<file path="config.mk">
export PLATFORM = ihp-sg13g2
export DESIGN_NAME = table_sequencer_flat
export DESIGN_NICKNAME = d
export VERILOG_FILES = /design/src/rtl/table_sequencer_if.sv /design/src/rtl/table_sequencer.sv /design/src/flat_wrapper.sv
export SDC_FILE = /design/constraint.sdc
export NUM_CORES = 1
export LEC_CHECK = 0
export ABC_CLOCK_PERIOD_IN_PS = 2500
export BUFFER_PORTS_ARGS = -buffer_cell sg13g2_buf_2
export CELL_PAD_IN_SITES_DETAIL_PLACEMENT = 1
export CELL_PAD_IN_SITES_GLOBAL_PLACEMENT = 2
export CORE_UTILIZATION = 39
export DETAILED_ROUTE_END_ITERATION = 16
export GPL_TIMING_DRIVEN = 0
export PLACE_DENSITY = 0.87
export SLEW_MARGIN = 30
export SYNTH_ARGS = -nofsm -noshare
export SYNTH_HDL_FRONTEND = slang
export SYNTH_SLANG_ARGS = --single-unit
</file>
<file path="constraint.sdc">
create_clock -name clk -period 2.5 [get_ports clk]
set_input_delay 0.5 -clock clk [delete_from_list [all_inputs] [get_ports clk]]
set_output_delay 0.5 -clock clk [all_outputs]
set_load 0.05 [all_outputs]
</file>
<file path="src/rtl/table_sequencer_if.sv">
`default_nettype none
// ============================================================================
//  Module   : table_sequencer_if
//  Purpose  : Job, pass-handshake and table-reader signals between the
//             dispatch control FSM, the table sequencer and the table reader.
//  Revision : 1.0 - initial release
// ============================================================================
interface table_sequencer_if;
  // Job descriptor handshake
  logic        job_valid;
  logic        job_ready;
  logic [15:0] job_passes;
  logic        job_reset;
  // Control from dispatch
  logic        abort_req;
  logic        pass_ready;
  // Table reader link
  logic        table_idle;
  logic [1:0]  table_cmd;
  // Status back to dispatch
  logic        pass_start;
  logic        pass_done;
  logic [15:0] pass_count;
  logic        busy;
  logic        done;
  logic        done_aborted;
  logic        done_error;

  // Sequencer side
  modport slave (
    input  job_valid, job_passes, job_reset, abort_req, pass_ready, table_idle,
    output job_ready, table_cmd, pass_start, pass_done, pass_count, busy,
           done, done_aborted, done_error
  );

  // Dispatch / reader side
  modport master (
    output job_valid, job_passes, job_reset, abort_req, pass_ready, table_idle,
    input  job_ready, table_cmd, pass_start, pass_done, pass_count, busy,
           done, done_aborted, done_error
  );
endinterface
`default_nettype wire

</file>
<file path="src/rtl/table_sequencer.sv">
`default_nettype none
// ============================================================================
//  Module   : table_sequencer
//  Purpose  : Runs a multi-pass job on the streaming table reader: optional
//             pointer rewind, one START per pass, idle tracking to delimit
//             passes, abort and start-timeout handling, completion reporting.
//  Revision : 1.0 - initial release
// ============================================================================
module table_sequencer #(
  parameter int n_words       = 40,
  parameter int start_timeout = 4
) (
  input  logic              clk,
  input  logic              ctrl_reset,
  table_sequencer_if.slave  bus
);

  // Reader words per pass and the start-timeout window must leave room for
  // the reader's two-cycle START-to-busy latency.
  generate
    if (n_words < 2 || start_timeout < 3) begin : g_param_check
      $error("table_sequencer: requires n_words >= 2 and start_timeout >= 3");
    end
  endgenerate

  localparam logic [2:0] S_IDLE    = 3'd0;
  localparam logic [2:0] S_RESET   = 3'd1;
  localparam logic [2:0] S_WAITRDY = 3'd2;
  localparam logic [2:0] S_START   = 3'd3;
  localparam logic [2:0] S_WAITLO  = 3'd4;
  localparam logic [2:0] S_STREAM  = 3'd5;
  localparam logic [2:0] S_ABORT   = 3'd6;
  localparam logic [2:0] S_DONE    = 3'd7;

  localparam logic [1:0] CMD_NONE  = 2'b00;
  localparam logic [1:0] CMD_START = 2'b01;
  localparam logic [1:0] CMD_RESET = 2'b10;
  localparam logic [1:0] CMD_ABORT = 2'b11;

  localparam int         TW        = $clog2(start_timeout + 1);
  localparam logic [TW-1:0] TO_LIMIT = TW'(start_timeout);

  logic [2:0]    state_q,       state_d;
  logic [15:0]   passes_left_q, passes_left_d;
  logic [15:0]   pass_count_q,  pass_count_d;
  logic          abort_q,       abort_d;
  logic          err_q,         err_d;
  logic [TW-1:0] to_cnt_q,      to_cnt_d;

  // Abort seen this cycle or earlier in the job.
  logic abort_any;
  assign abort_any = abort_q | bus.abort_req;

  // Next-state and job bookkeeping.
  always_comb begin
    state_d       = state_q;
    passes_left_d = passes_left_q;
    pass_count_d  = pass_count_q;
    abort_d       = abort_q;
    err_d         = err_q;
    to_cnt_d      = to_cnt_q;

    // Abort requests are only meaningful once a job is running.
    if (state_q != S_IDLE && bus.abort_req) begin
      abort_d = 1'b1;
    end

    case (state_q)
      S_IDLE: begin
        if (bus.job_valid) begin
          passes_left_d = bus.job_passes;
          pass_count_d  = '0;
          abort_d       = 1'b0;
          err_d         = 1'b0;
          // Skip the WAITRDY cycle when the first pass could start at once,
          // so the first START lands one cycle after accept.
          if (bus.job_reset) begin
            state_d = S_RESET;
          end else if (bus.job_passes != 16'd0 && bus.pass_ready) begin
            state_d = S_START;
          end else begin
            state_d = S_WAITRDY;
          end
        end
      end

      S_RESET: begin
        if (passes_left_q == 16'd0 || abort_q) begin
          state_d = S_DONE;
        end else if (bus.pass_ready) begin
          state_d = S_START;
        end else begin
          state_d = S_WAITRDY;
        end
      end

      S_WAITRDY: begin
        if (passes_left_q == 16'd0 || abort_q) begin
          state_d = S_DONE;
        end else if (bus.pass_ready) begin
          state_d = S_START;
        end
      end

      S_START: begin
        to_cnt_d = '0;
        state_d  = S_WAITLO;
      end

      S_WAITLO: begin
        if (!bus.table_idle) begin
          state_d = abort_q ? S_ABORT : S_STREAM;
        end else begin
          to_cnt_d = to_cnt_q + TW'(1);
          if (to_cnt_q + TW'(1) == TO_LIMIT) begin
            err_d   = 1'b1;
            state_d = S_DONE;
          end
        end
      end

      S_STREAM: begin
        // Abort takes priority over a pass finishing in the same cycle.
        if (abort_any) begin
          state_d = S_ABORT;
        end else if (bus.table_idle) begin
          if (pass_count_q != 16'hFFFF) begin
            pass_count_d = pass_count_q + 16'd1;
          end
          if (passes_left_q != 16'd0) begin
            passes_left_d = passes_left_q - 16'd1;
          end
          state_d = S_WAITRDY;
        end
      end

      S_ABORT: begin
        if (bus.table_idle) begin
          state_d = S_DONE;
        end
      end

      S_DONE: begin
        state_d = S_IDLE;
      end

      default: begin
        state_d = S_IDLE;
      end
    endcase
  end

  // State and job registers with synchronous reset.
  always_ff @(posedge clk) begin
    if (ctrl_reset) begin
      state_q       <= S_IDLE;
      passes_left_q <= '0;
      pass_count_q  <= '0;
      abort_q       <= 1'b0;
      err_q         <= 1'b0;
      to_cnt_q      <= '0;
    end else begin
      state_q       <= state_d;
      passes_left_q <= passes_left_d;
      pass_count_q  <= pass_count_d;
      abort_q       <= abort_d;
      err_q         <= err_d;
      to_cnt_q      <= to_cnt_d;
    end
  end

  // Reader command is a pure decode of the state register.
  always_comb begin
    case (state_q)
      S_RESET: bus.table_cmd = CMD_RESET;
      S_START: bus.table_cmd = CMD_START;
      S_ABORT: bus.table_cmd = CMD_ABORT;
      default: bus.table_cmd = CMD_NONE;
    endcase
  end

  assign bus.job_ready    = (state_q == S_IDLE);
  assign bus.busy         = (state_q != S_IDLE);
  assign bus.pass_start   = (state_q == S_START);
  assign bus.pass_done    = (state_q == S_STREAM) && bus.table_idle && !abort_any;
  assign bus.pass_count   = pass_count_q;
  assign bus.done         = (state_q == S_DONE);
  assign bus.done_aborted = (state_q == S_DONE) && abort_q;
  assign bus.done_error   = (state_q == S_DONE) && err_q;

endmodule
`default_nettype wire

</file>
<file path="src/flat_wrapper.sv">
// flat-port wrapper written by rule: the top's interface ports become plain ports
module table_sequencer_flat 
#(
  parameter int n_words       = 40,
  parameter int start_timeout = 4
)
  (clk, ctrl_reset, bus_job_valid, bus_job_passes, bus_job_reset, bus_abort_req, bus_pass_ready, bus_table_idle, bus_job_ready, bus_table_cmd, bus_pass_start, bus_pass_done, bus_pass_count, bus_busy, bus_done, bus_done_aborted, bus_done_error);
  table_sequencer_if bus_i ();
  input  logic clk;
  input  logic ctrl_reset;
  input wire logic [$bits(bus_i.job_valid)-1:0] bus_job_valid;
  input wire logic [$bits(bus_i.job_passes)-1:0] bus_job_passes;
  input wire logic [$bits(bus_i.job_reset)-1:0] bus_job_reset;
  input wire logic [$bits(bus_i.abort_req)-1:0] bus_abort_req;
  input wire logic [$bits(bus_i.pass_ready)-1:0] bus_pass_ready;
  input wire logic [$bits(bus_i.table_idle)-1:0] bus_table_idle;
  output wire logic [$bits(bus_i.job_ready)-1:0] bus_job_ready;
  output wire logic [$bits(bus_i.table_cmd)-1:0] bus_table_cmd;
  output wire logic [$bits(bus_i.pass_start)-1:0] bus_pass_start;
  output wire logic [$bits(bus_i.pass_done)-1:0] bus_pass_done;
  output wire logic [$bits(bus_i.pass_count)-1:0] bus_pass_count;
  output wire logic [$bits(bus_i.busy)-1:0] bus_busy;
  output wire logic [$bits(bus_i.done)-1:0] bus_done;
  output wire logic [$bits(bus_i.done_aborted)-1:0] bus_done_aborted;
  output wire logic [$bits(bus_i.done_error)-1:0] bus_done_error;
  assign bus_i.job_valid = bus_job_valid;
  assign bus_i.job_passes = bus_job_passes;
  assign bus_i.job_reset = bus_job_reset;
  assign bus_i.abort_req = bus_abort_req;
  assign bus_i.pass_ready = bus_pass_ready;
  assign bus_i.table_idle = bus_table_idle;
  assign bus_job_ready = bus_i.job_ready;
  assign bus_table_cmd = bus_i.table_cmd;
  assign bus_pass_start = bus_i.pass_start;
  assign bus_pass_done = bus_i.pass_done;
  assign bus_pass_count = bus_i.pass_count;
  assign bus_busy = bus_i.busy;
  assign bus_done = bus_i.done;
  assign bus_done_aborted = bus_i.done_aborted;
  assign bus_done_error = bus_i.done_error;
  table_sequencer #(.n_words(n_words), .start_timeout(start_timeout)) u_core (.clk(clk), .ctrl_reset(ctrl_reset), .bus(bus_i));
endmodule
</file>
== Yosys cells after proc, flatten, opt, wreduce, memory -nomap -nowiden ==
Cells that the tools add are included.

* Add/sub/neg operators: 3
* Equality and inequality tests: 20
* Mux-type cells: 34
* Bitwise operators: 1
* Reductions and logical operators: 21

{| class="wikitable"
|+ Operator list
! cell !! number
|-
| 2-to-1 mux 16 bit || 8
|-
| one-hot mux 16 bit (2 select lines) || 2
|-
| 2-to-1 mux 3 bit || 11
|-
| nonzero test 16 bit || 2
|-
| one-hot mux 3 bit (8 select lines) || 1
|-
| adder 16 x 1 -> 16 bit, second input constant || 1
|-
| logical NOT 16 bit || 1
|-
| != test 16 bit, second input constant || 1
|-
| subtractor 16 x 1 -> 16 bit, second input constant || 1
|-
| equality test 3 bit, second input constant || 5
|-
| AND reduction 5 bit || 3
|-
| != test 2 bit, second input constant || 5
|-
| != test 3 x 2 -> 1 bit, second input constant || 3
|-
| 2-to-1 mux 1 bit || 8
|-
| equality test 3 x 2 -> 1 bit, second input constant || 2
|-
| logical AND 1 bit || 6
|-
| != test 2 x 1 -> 1 bit, second input constant || 3
|-
| one-hot mux 2 bit (3 select lines) || 1
|-
| one-hot mux 3 bit (2 select lines) || 1
|-
| nonzero test 2 bit || 3
|-
| AND reduction 4 bit || 1
|-
| adder 3 x 1 -> 3 bit, second input constant || 1
|-
| equality test 3 x 1 -> 1 bit, second input constant || 1
|-
| logical NOT 3 bit || 1
|-
| 7 further kinds || 7
|}

* Bits in registers: 40
* Output and inout port bits: 25
* Word-level logic and storage cells: 85

== Depth between registers and ports, before layout ==
Gate-level depths: netlist (run 1).

* Word-level depth: 6
* Depth in mapped cells: 10
* Gate-level depth less buffers: 7

== Least setup slack after synthesis (run 1) ==
Ideal clock, no wire load.

* Kind: input -> output
* Start point: input bus_abort_req
* End point: output bus_pass_done
* Arrival: 1.060 ns
* Slack: 0.940 ns
* Stages on the path: 4
* Path buffers: 1
* Path through: or2_1 or3_1 buf_2 inv_1

* Longest elaborated chain between the ends: 3

{| class="wikitable"
|+ Ends and longest elaborated chain
! item !! line !! source
|-
| start, declared || flat_wrapper.sv:14 || <nowiki>input wire logic [$bits(bus_i.abort_req)-1:0] bus_abort_req;</nowiki>
|-
| bitwise OR 1 bit || table_sequencer.sv:52 || <nowiki>assign abort_any = abort_q | bus.abort_req;</nowiki>
|-
| logical NOT 1 bit || table_sequencer.sv:185 || <nowiki>assign bus.pass_done = (state_q == S_STREAM) && bus.table_idle && !abort_any;</nowiki>
|-
| logical AND 1 bit || table_sequencer.sv:185 ||
|-
| end, declared || flat_wrapper.sv:20 || <nowiki>output wire logic [$bits(bus_i.pass_done)-1:0] bus_pass_done;</nowiki>
|}

No other way between the ends.

== Worst setup path in the final report (run 1) ==
* Start point: register u_core.state_q[0]
* End point: output bus_pass_done

* Longest elaborated chain between the ends: 3

{| class="wikitable"
|+ Ends and longest elaborated chain
! item !! line !! source
|-
| start, declared || table_sequencer.sv:43 || <nowiki>logic [2:0] state_q, state_d;</nowiki>
|-
| start signal, assigned || table_sequencer.sv:163 || <nowiki>state_q <= state_d;</nowiki>
|-
| equality test 3 bit || table_sequencer.sv:185 ||
|-
| logical AND 1 bit (2 in a row) || table_sequencer.sv:185 ||
|}

No other way between the ends.

==> results of run 1 <==
cell usage in the layout (no fill, tap or decap), drive strengths merged:
cell type  Yosys  final
buf           21     94
xor2           1      1
nand2         34     34
or4            5      5
o21ai         22     22
dfrbpq        40     40
mux2           4      4
a221oi         9      9
nand3b         3      3
nand2b        14     14
and4           5      5
tiehi          1     40
inv           28     28
nand3          7      7
xnor2          3      3
nor4          11     11
a21o          23     23
or2            8      8
nand4         10     10
a21oi         39     39
nor2          21     21
nor3           8      8
nor2b          5      5
or3            5      5
a22oi          8      8
and2          10     10
and3           4      4
metrics by stage:
stage | std cells | total power (uW) | area (um2) | setup WS [ns] | hold WS (ns)
after floorplan | 388 | 1610 | 5280 | 0.940 | 0.261
after global placement | 434 | 1800 | 5700 | 0.688 | 0.275
after detailed placement | 452 | 1840 | 5830 | 0.511 | 0.286
after CTS | 461 | 2120 | 5960 | 0.430 | 0.297
after global routing | 461 | 2240 | 5960 | 0.313 | 0.317
final | 461 | 2110 | 5960 | 0.481 | 0.295
path summary, 6_finish.rpt:
| check | start | endpoint | slack [ns] | cells past startpoint |
|---|---|---|---|---|
| worst max-delay path | u_core.state_q[0] | bus_pass_done | 0.48 | 8 |
| worst min-delay path | u_core.err_q | u_core.err_q | 0.30 | 2 |
| worst max register to register | u_core.state_q[0] | u_core.passes_left_q[10] | 0.54 | 13 |
| worst min register to register | u_core.err_q | u_core.err_q | 0.30 | 2 |
layout make-up:
type	instances	area [um2]	share of cell area, %
Buffer	21	247	4.14
Inverter	28	158	2.65
Clock buffer	9	131	2.19
Sequential cell	40	1960	32.9
Multi-Input combinational cell	259	2630	44.1
Timing Repair Buffer	64	548	9.19
Tie cell	40	290	4.87
cell families after synthesis:
| kind of cell | after synthesis | synth area share [%] |
|---|---|---|
| simple gates | 150 | 28.7 |
| compound gates | 101 | 21.3 |
| buf+inv | 49 | 8.09 |
| flops | 40 | 39.2 |
| xor+xnor | 4 | 1.16 |
| mux | 4 | 1.45 |
| other cells | 1 | 0.145 |
state kept, by name, indices dropped and copies added (netlist names):
signal	count
u_core.abort_q	1
u_core.passes_left_q	16
u_core.bus.pass_count	16
u_core.state_q	3
u_core.err_q	1
u_core.to_cnt_q	3
layer usage:
metal,part of all wire (%),up-vias,routed length [um]
Metal4,2.3,0,280
Metal3,44,47,5360
Metal5,0,-,0
Metal1,-,1452,-
Metal2,54,1242,6530
critical path, cell delays in order, from the launching register on:
cell	delay [ns]
dfrbpq_1	0.19
buf_8	0.07
buf_1	0.18
nand2_2	0.12
or3_1	0.22
buf_2	0.11
buf_1	0.13
inv_1	0.10
buf_2	0.17
power groups by stage:
stage                     combinational [uW]  sequential [uW]  clock (uW)
final                                    819             1010         286
after global routing                     902             1010         324
after CTS                                817             1010         294
after detailed placement                 814             1020           0
after global placement                   784             1020           0
after floorplan                          598             1010           0
==> flow_summary.json, run 1 <==
{
  "clkPwrFrac_pct": 13.5,
  "post_drt_via_cell_ratio": 5.95,
  "chipHeight_um": 148,
  "ant_nets": 0,
  "hold_path.class": "flop to flop",
  "rsz0062_at_grt": "no",
  "required_ns": 2.00,
  "fillers": 925,
  "synth_common_cells": "40 x dfrbpq_1, 39 x a21oi_1, 32 x nand2_1",
  "p_comb_share_pct": 38.7,
  "status": "completed",
  "cts_buffer_depth": 2,
  "powerDensity_nw_per_um2": 355,
  "peakVddDrop_mv": 2.80,
  "routedWlPerCell_um": 26.4,
  "start_util_pct": 40.4,
  "avgSynthCellArea_um2": 14.3,
  "io_pins": 48,
  "grt_pass1_wl_um": 19500,
  "period_minus_slack_ns": 2.02,
  "grtUsagemetal3_pct": 12.3,
  "fin_skew_ns": 0.00725,
  "nets": 486,
  "report.final.slew_viol_count": 0,
  "cts_tree": "built",
  "drc": 0,
  "synth.cell_area_um2": 5000,
  "crit_path_start_kind": "flop",
  "cts_buffers": 9,
  "synth_seq_cells": 40,
  "timing.final.crit_share_pct": 80.8,
  "finalSetupTns_ns": 0,
  "yosys.cell_count.top_type": "dfrbpq_1",
  "yosysTopAreaCellShare_pct": 39.2,
  "synth.distinct_cells": 35,
  "path_max_fanout": 8,
  "cp.arrival_ns": 1.52,
  "cts_sinks": 40,
  "p_int_uw": 1420,
  "tightest_slew_ns": 0.293,
  "ys_dominant_reg_cell": "dfrbpq_1",
  "grt_overflow": 0,
  "die_w_um": 148,
  "diodes": 0,
  "endpoint_kind": "primary output",
  "clk_latency_ns": 0.23,
  "cts_root_buf": "buf_4",
  "clkTransAtPathRegs_ns": 0.04,
  "p_seq_share_pct": 47.8,
  "cts_resized": 0,
  "grt_busiest_layer": "Metal2",
  "grt_usage_pct": 7.86,
  "drive_gt1_share_pct": 15.8,
  "firstDrtPassIters": 4,
  "grt_util_metal4_pct": 0.0840,
  "finalWirelength_um": 12200,
  "grt_pass1_vias": 2990,
  "synth.area.top_cells": "dfrbpq_1 39%, a21oi_1 7.1%, a21o_1 5.8%, nand2_1 4.6%, o21ai_1 4.0%",
  "hpwl_um": 9680,
  "final_core_util_pct": 48.2,
  "dieArea_um2": 22000,
  "drt-initial-drc-count": 186,
  "path_class": "flop to primary output",
  "area_growth_pct": 19.2,
  "nWellTaps": 0,
  "max-cap-violations": 0,
  "syn_inst": 349,
  "p_leak_uw": 0.377,
  "final_hold_viol_count": 0,
  "cts_setup_buffers": 0,
  "grt_max_degree": 9,
  "num_rows": 29,
  "maxClockFrequency_ghz": 0.495,
  "yosysTopAreaCell": "dfrbpq_1",
  "h-tree-depth": 3,
  "p_sw_share_pct": 32.7,
  "maxSlewHeadroom_pct": 88.3,
  "core_um2": 12400,
  "fanout_violations": 0,
  "ys_seq_area_share_pct": 39.2,
  "vias": 2741,
  "p_switching_uw": 691,
  "portBuffers": 46,
  "hold_buffers": 0,
  "grt_use_metal2_pct": 20.0,
  "yosysWarningCount": 1,
  "gp_congestion": 0.478,
  "antenna_found_initial": 0,
  "setup_violations": 0
}
Note: power is estimated with default switching activity, not from simulation.
==> run 2: changes to the inputs <==
--- a/config.mk
+++ b/config.mk
@@ -5,14 +5,15 @@
 export SDC_FILE = /design/constraint.sdc
 export NUM_CORES = 1
 export LEC_CHECK = 0
-export ABC_CLOCK_PERIOD_IN_PS = 2500
+export ABC_AREA = 1
+export ABC_CLOCK_PERIOD_IN_PS = 1850
 export BUFFER_PORTS_ARGS = -buffer_cell sg13g2_buf_2
 export CELL_PAD_IN_SITES_DETAIL_PLACEMENT = 1
 export CELL_PAD_IN_SITES_GLOBAL_PLACEMENT = 2
-export CORE_UTILIZATION = 39
+export CORE_UTILIZATION = 31
 export DETAILED_ROUTE_END_ITERATION = 16
 export GPL_TIMING_DRIVEN = 0
-export PLACE_DENSITY = 0.87
+export PLACE_DENSITY = 0.78
 export SLEW_MARGIN = 30
 export SYNTH_ARGS = -nofsm -noshare
 export SYNTH_HDL_FRONTEND = slang
==> constraint.sdc (replaced) <==
create_clock -name clk -period 1.85 [get_ports clk]
set_input_delay 0.37 -clock clk [delete_from_list [all_inputs] [get_ports clk]]
set_output_delay 0.37 -clock clk [all_outputs]
set_load 0.05 [all_outputs]
==> flow_summary.json, run 2 <==
{
  "cts_sinks": 40,
  "dp_worst_setup_slack_ns": -0.690,
  "path_class": "flop to flop",
  "synth.distinct_cells": 27,
  "fillers": 1166,
  "setup_violations": 0,
  "crit_buf_inv": 11,
  "endpoint_kind": "flop",
  "max-cap-violations": 0,
  "num_rows": 32,
  "cts_root_buf": "buf_4",
  "grt_pass1_wl_um": 19200,
  "hpwl_um": 8980,
  "die_w_um": 158,
  "io_pins": 48,
  "gp_congestion": 0.499,
  "core_um2": 14700,
  "fin_skew_ns": 0.0102,
  "ys_seq_area_share_pct": 42.1,
  "cts_buffers": 9,
  "grt_pass1_vias": 2933,
  "reg2reg_from": "u_core.passes_left_q[0]",
  "path_cells": "nor2_2, nand4_1, buf_1, buf_1, buf_1, buf_1, buf_1, buf_1, buf_1, buf_1, buf_1, buf_1, nor2_1, inv_1, nand2_1, nand3_1, o21ai_1, nor2_1, a21oi_1, nor2_1",
  "seq_area_um2": 1970,
  "yosysTopAreaCellShare_pct": 42.1,
  "diodes": 0,
  "min_from": "u_core.to_cnt_q[1]",
  "yosysTopAreaCell": "dfrbpq_1",
  "p_leak_uw": 0.489,
  "maxSlewHeadroom_pct": 89.5,
  "ys_dominant_reg_cell": "dfrbpq_1",
  "stdcell_count": 553,
  "place_inst": 468,
  "peakVddDrop_mv": 9.61,
  "hold_path.class": "flop to flop",
  "finalWirelength_um": 12600,
  "nWellTaps": 0,
  "multiInputGateArea_um2": 2380,
  "yosysWarningCount": 1,
  "firstDrtPassIters": 4,
  "cp.arrival_ns": 1.87,
  "cts_buffer_depth": 2,
  "hold_buffers": 0,
  "vias": 2906,
  "report.final.slew_viol_count": 0,
  "start_util_pct": 31.6,
  "nets": 571,
  "tightest_slew_ns": 0.262,
  "clk_latency_ns": 0.23,
  "post_drt_via_cell_ratio": 5.25,
  "h-tree-depth": 3,
  "crit_slowest_cell": "dfrbpq_2",
  "crit_path_start_kind": "flop",
  "ant_nets": 0,
  "worst_path_most_repeated_cell": "buf_1",
  "synth_seq_cells": 40,
  "syn_inst": 369,
  "crit_family": "buffers and inverters",
  "timing.final.crit_share_pct": 95.0,
  "fanout_violations": 0,
  "drive_gt1_share_pct": 19.0,
  "grt_usage_pct": 6.92,
  "dieArea_um2": 24800,
  "synth.area.top_cells": "dfrbpq_1 42%, nand2_1 11%, a21oi_1 8.8%, nor2_1 7.5%, nand3_1 5.5%",
  "mostFrequentLayoutCell": "buf_1",
  "synth.cell_area_um2": 4660,
  "antenna_found_initial": 0,
  "grt_overflow": 0,
  "final_hold_viol_count": 0,
  "avgSynthCellArea_um2": 12.6,
  "rsz0062_at_grt": "yes",
  "area_growth_pct": 36.7,
  "cts_tree": "built",
  "synth_common_cells": "73 x nand2_1, 48 x nor2_1, 45 x a21oi_1",
  "clkTransAtPathRegs_ns": 0.05,
  "required_ns": 1.96,
  "final_cell_mix": "87 x buf_1, 66 x nand2_1, 53 x buf_2",
  "status": "completed",
  "drc": 0,
  "portBuffers": 47,
  "maxClockFrequency_ghz": 0.569,
  "routedWlPerCell_um": 22.9,
  "critPathMaxStageDelay_ns": 0.22,
  "timing.final.ws_setup_ns": 0.0928,
  "startpoint": "u_core.passes_left_q[0]",
  "yosys.cell_count.top_type": "nand2_1",
  "period_minus_slack_ns": 1.76,
  "path_max_fanout": 5,
  "drt-initial-drc-count": 127,
  "grt_max_degree": 9,
  "powerDensity_nw_per_um2": 542,
  "chipHeight_um": 158,
  "finalSetupTns_ns": 0
}
==> run 2: cell type report <==
| class | instances | share of cell area, % |
|---|---|---|
| Clock buffer | 16 | 2.85 |
| Inverter | 45 | 3.93 |
| Multi-Input combinational cell | 270 | 37.4 |
| Timing Repair Buffer | 130 | 18.2 |
| Buffer | 12 | 2.14 |
| Sequential cell | 40 | 30.9 |
| Tie cell | 40 | 4.56 |
==> run 2: worst paths after layout <==
path	cells after the start	slack [ns]	end
max reg2reg	20	0.09	u_core.passes_left_q[6]
min reg2reg	2	0.29	u_core.to_cnt_q[1]
max	20	0.09	u_core.passes_left_q[6]
min	2	0.29	u_core.to_cnt_q[1]
==> run 2: kinds of logic after synthesis <==
| family | share of synthesized area (%) |
|---|---|
| buf+inv | 8.22 |
| flops | 42.1 |
| other cells | 0.156 |
| compound gates | 14.8 |
| xor+xnor | 0.623 |
| simple gates | 34.2 |
==> run 2: per-stage QoR <==
stage	hold WS [ns]	instance area (um2)	util [%]	total power, uW
2_1_floorplan	0.262	4950	-	2330
3_3_place_gp	0.274	5370	36.4	2630
3_5_place_dp	0.278	5470	37.1	2680
4_1_cts	0.292	6020	40.8	3240
5_1_grt	0.314	6360	43.2	3680
6_report	0.292	6360	43.2	3450
==> run 2: where the power goes <==
| part | internal [uW] | total [uW] | switching [uW] |
|---|---|---|---|
| clock | 221 | 446 | 225 |
| combinational | 606 | 1500 | 896 |
| sequential | 1410 | 1500 | 93.1 |
==> run 2: routing by layer <==
metal / GRT usage, % / wire length, um / vias to the layer above
Metal5: 0 / 0 / -
Metal4: 0.0736 / 244 / 0
Metal3: 10.4 / 5280 / 41
Metal2: 18.0 / 7110 / 1307
Metal1: - / - / 1558
==> run 2: tightest hold or removal path, delay by kind of cell (launching register included) <==
family,cells,cell delay [ns]
DFF,1,0.18
AOI/OAI and AO/OA,1,0.05
and+or+nand+nor,1,0.03
==> run 2: what timing repair did <==
item	in CTS	in global routing
endpoints found under the setup margin	35	36
setup buffers	43	39
gates resized for setup	16	25
pin swaps	12	13
==> run 3: changes to the inputs <==
--- a/config.mk
+++ b/config.mk
@@ -9,11 +9,11 @@
 export ABC_CLOCK_PERIOD_IN_PS = 1850
 export BUFFER_PORTS_ARGS = -buffer_cell sg13g2_buf_2
 export CELL_PAD_IN_SITES_DETAIL_PLACEMENT = 1
-export CELL_PAD_IN_SITES_GLOBAL_PLACEMENT = 2
-export CORE_UTILIZATION = 31
+export CELL_PAD_IN_SITES_GLOBAL_PLACEMENT = 1
+export CORE_UTILIZATION = 39
 export DETAILED_ROUTE_END_ITERATION = 16
 export GPL_TIMING_DRIVEN = 0
-export PLACE_DENSITY = 0.78
+export PLACE_DENSITY = 0.79
 export SLEW_MARGIN = 30
 export SYNTH_ARGS = -nofsm -noshare
 export SYNTH_HDL_FRONTEND = slang
==> flow_summary.json, run 3 (same netlist as run 2, synthesis figures left out) <==
{
  "final_core_util_pct": 52.7,
  "final_cell_mix": "69 x nand2_1, 55 x buf_1, 52 x buf_2",
  "crit_path_start_kind": "flop",
  "chipHeight_um": 144,
  "firstDrtPassIters": 4,
  "ant_nets": 0,
  "start_util_pct": 40.4,
  "clk_latency_ns": 0.23,
  "peakVddDrop_mv": 8.80,
  "wl_metal3_um": 4680,
  "cts_tree": "built",
  "status": "completed",
  "post_drt_via_cell_ratio": 5.50,
  "holdWs_ns": 0.290,
  "grt_overflow": 0,
  "cts_buffers": 9,
  "report.final.slew_viol_count": 0,
  "grt_usage_pct": 7.73,
  "maxSlewHeadroom_pct": 90.6,
  "powerDensity_nw_per_um2": 545,
  "gp_congestion": 0.503,
  "endpoint_kind": "flop",
  "diodes": 0,
  "wl_metal2_um": 6710,
  "final_hold_viol_count": 0,
  "nWellTaps": 0,
  "mostFrequentLayoutCell": "nand2_1",
  "path_max_fanout": 8,
  "hold_buffers": 0,
  "grt_max_degree": 9,
  "drc": 0,
  "fanout_violations": 0,
  "routedWlPerCell_um": 23.0,
  "vias": 2860,
  "cts_sinks": 40,
  "period_minus_slack_ns": 1.77,
  "num_rows": 28,
  "h-tree-depth": 3,
  "finalWirelength_um": 11900,
  "path_class": "flop to flop",
  "core_um2": 11500,
  "die_w_um": 144,
  "grt_pass1_wl_um": 18400,
  "setup_violations": 0,
  "nets": 540,
  "clkTransAtPathRegs_ns": 0.04,
  "grt_pass1_vias": 2817,
  "dr_wl_metal4_um": 531,
  "drt-initial-drc-count": 194,
  "area_growth_pct": 30.5,
  "finalSetupTns_ns": 0,
  "max-cap-violations": 0,
  "fin_skew_ns": 0.00845,
  "dieArea_um2": 20800,
  "hpwl_um": 8880,
  "timing.final.crit_share_pct": 95.9,
  "stdcell_count": 520,
  "rsz0062_at_grt": "yes",
  "tightest_slew_ns": 0.236,
  "p_leak_uw": 0.306,
  "hold_path.class": "flop to flop",
  "portBuffers": 47,
  "antenna_found_initial": 0,
  "place_inst": 468,
  "io_pins": 48,
  "required_ns": 1.95,
  "cp.arrival_ns": 1.88,
  "cts_buffer_depth": 2,
  "cts_root_buf": "buf_4",
  "maxClockFrequency_ghz": 0.563,
  "drive_gt1_share_pct": 18.7
}
## run 3: cell types whose count changed in the layout (fill, tap and decap cells not counted), sizes merged
cell,previous run,this run
buf,158,125
## run 3: area by class of cell
class                           instances  area (um2)
Multi-Input combinational cell        270        2350
Tie cell                               40         290
Clock buffer                           14         167
Fill cell                             891        5450
Timing Repair Buffer                   98         905
Buffer                                 13         145
Inverter                               45         254
Sequential cell                        40        1970
## run 3: through the flow
stage,area [um2],worst slack (ns),power [uW]
final,6080,0.0753,3310
after global routing,6080,-0.0656,3530
after CTS,5830,0.0142,3210
after detailed placement,5470,-0.610,2680
after global placement,5370,-0.215,2610
after floorplan,4950,0.0781,2330
## run 3: final timing paths
path	startpoint	end	slack, ns	cells after the start
worst max-delay path	u_core.bus.pass_count[0]	u_core.bus.pass_count[0]	0.08	16
worst min-delay path	u_core.to_cnt_q[1]	u_core.to_cnt_q[1]	0.29	2
worst max register to register	u_core.bus.pass_count[0]	u_core.bus.pass_count[0]	0.08	16
worst min register to register	u_core.to_cnt_q[1]	u_core.to_cnt_q[1]	0.29	2
## run 3: critical path, cell delays in order, from the launching register on
cell and delay [ns]:
dfrbpq_2 0.21, nand3_1 0.11, nor2_2 0.09, nand4_1 0.17
nor2_2 0.11, nand2_2 0.09, nor2_2 0.10, nand2_2 0.07
nor2b_2 0.07, nand2_2 0.08, nor2_2 0.06, nand2_2 0.07
nand2_2 0.10, buf_8 0.10, buf_16 0.07, o21ai_1 0.07
a21oi_1 0.09
## run 3: where the power goes
| part | internal, uW | switching (uW) |
|---|---|---|
| sequential | 1410 | 100 |
| clock | 209 | 216 |
| combinational | 531 | 850 |
| total | 2150 | 1170 |
## run 3: repair_timing
| action | in CTS | in global routing |
|---|---|---|
| endpoints found under the setup margin | 34 | 33 |
| setup buffers | 18 | 21 |
| gates cloned | 0 | 0 |
| hold endpoints to repair | 0 | 0 |
| pin swaps | 8 | 15 |
| resized for setup | 16 | 15 |
## run 3: layer usage
layer	track usage (%)	vias up	share of wire (%)
Metal4	0.175	3	4.4
Metal2	21.4	1283	56
Metal3	10.8	75	39
Metal5	0	-	0.18
Metal1	-	1499	-
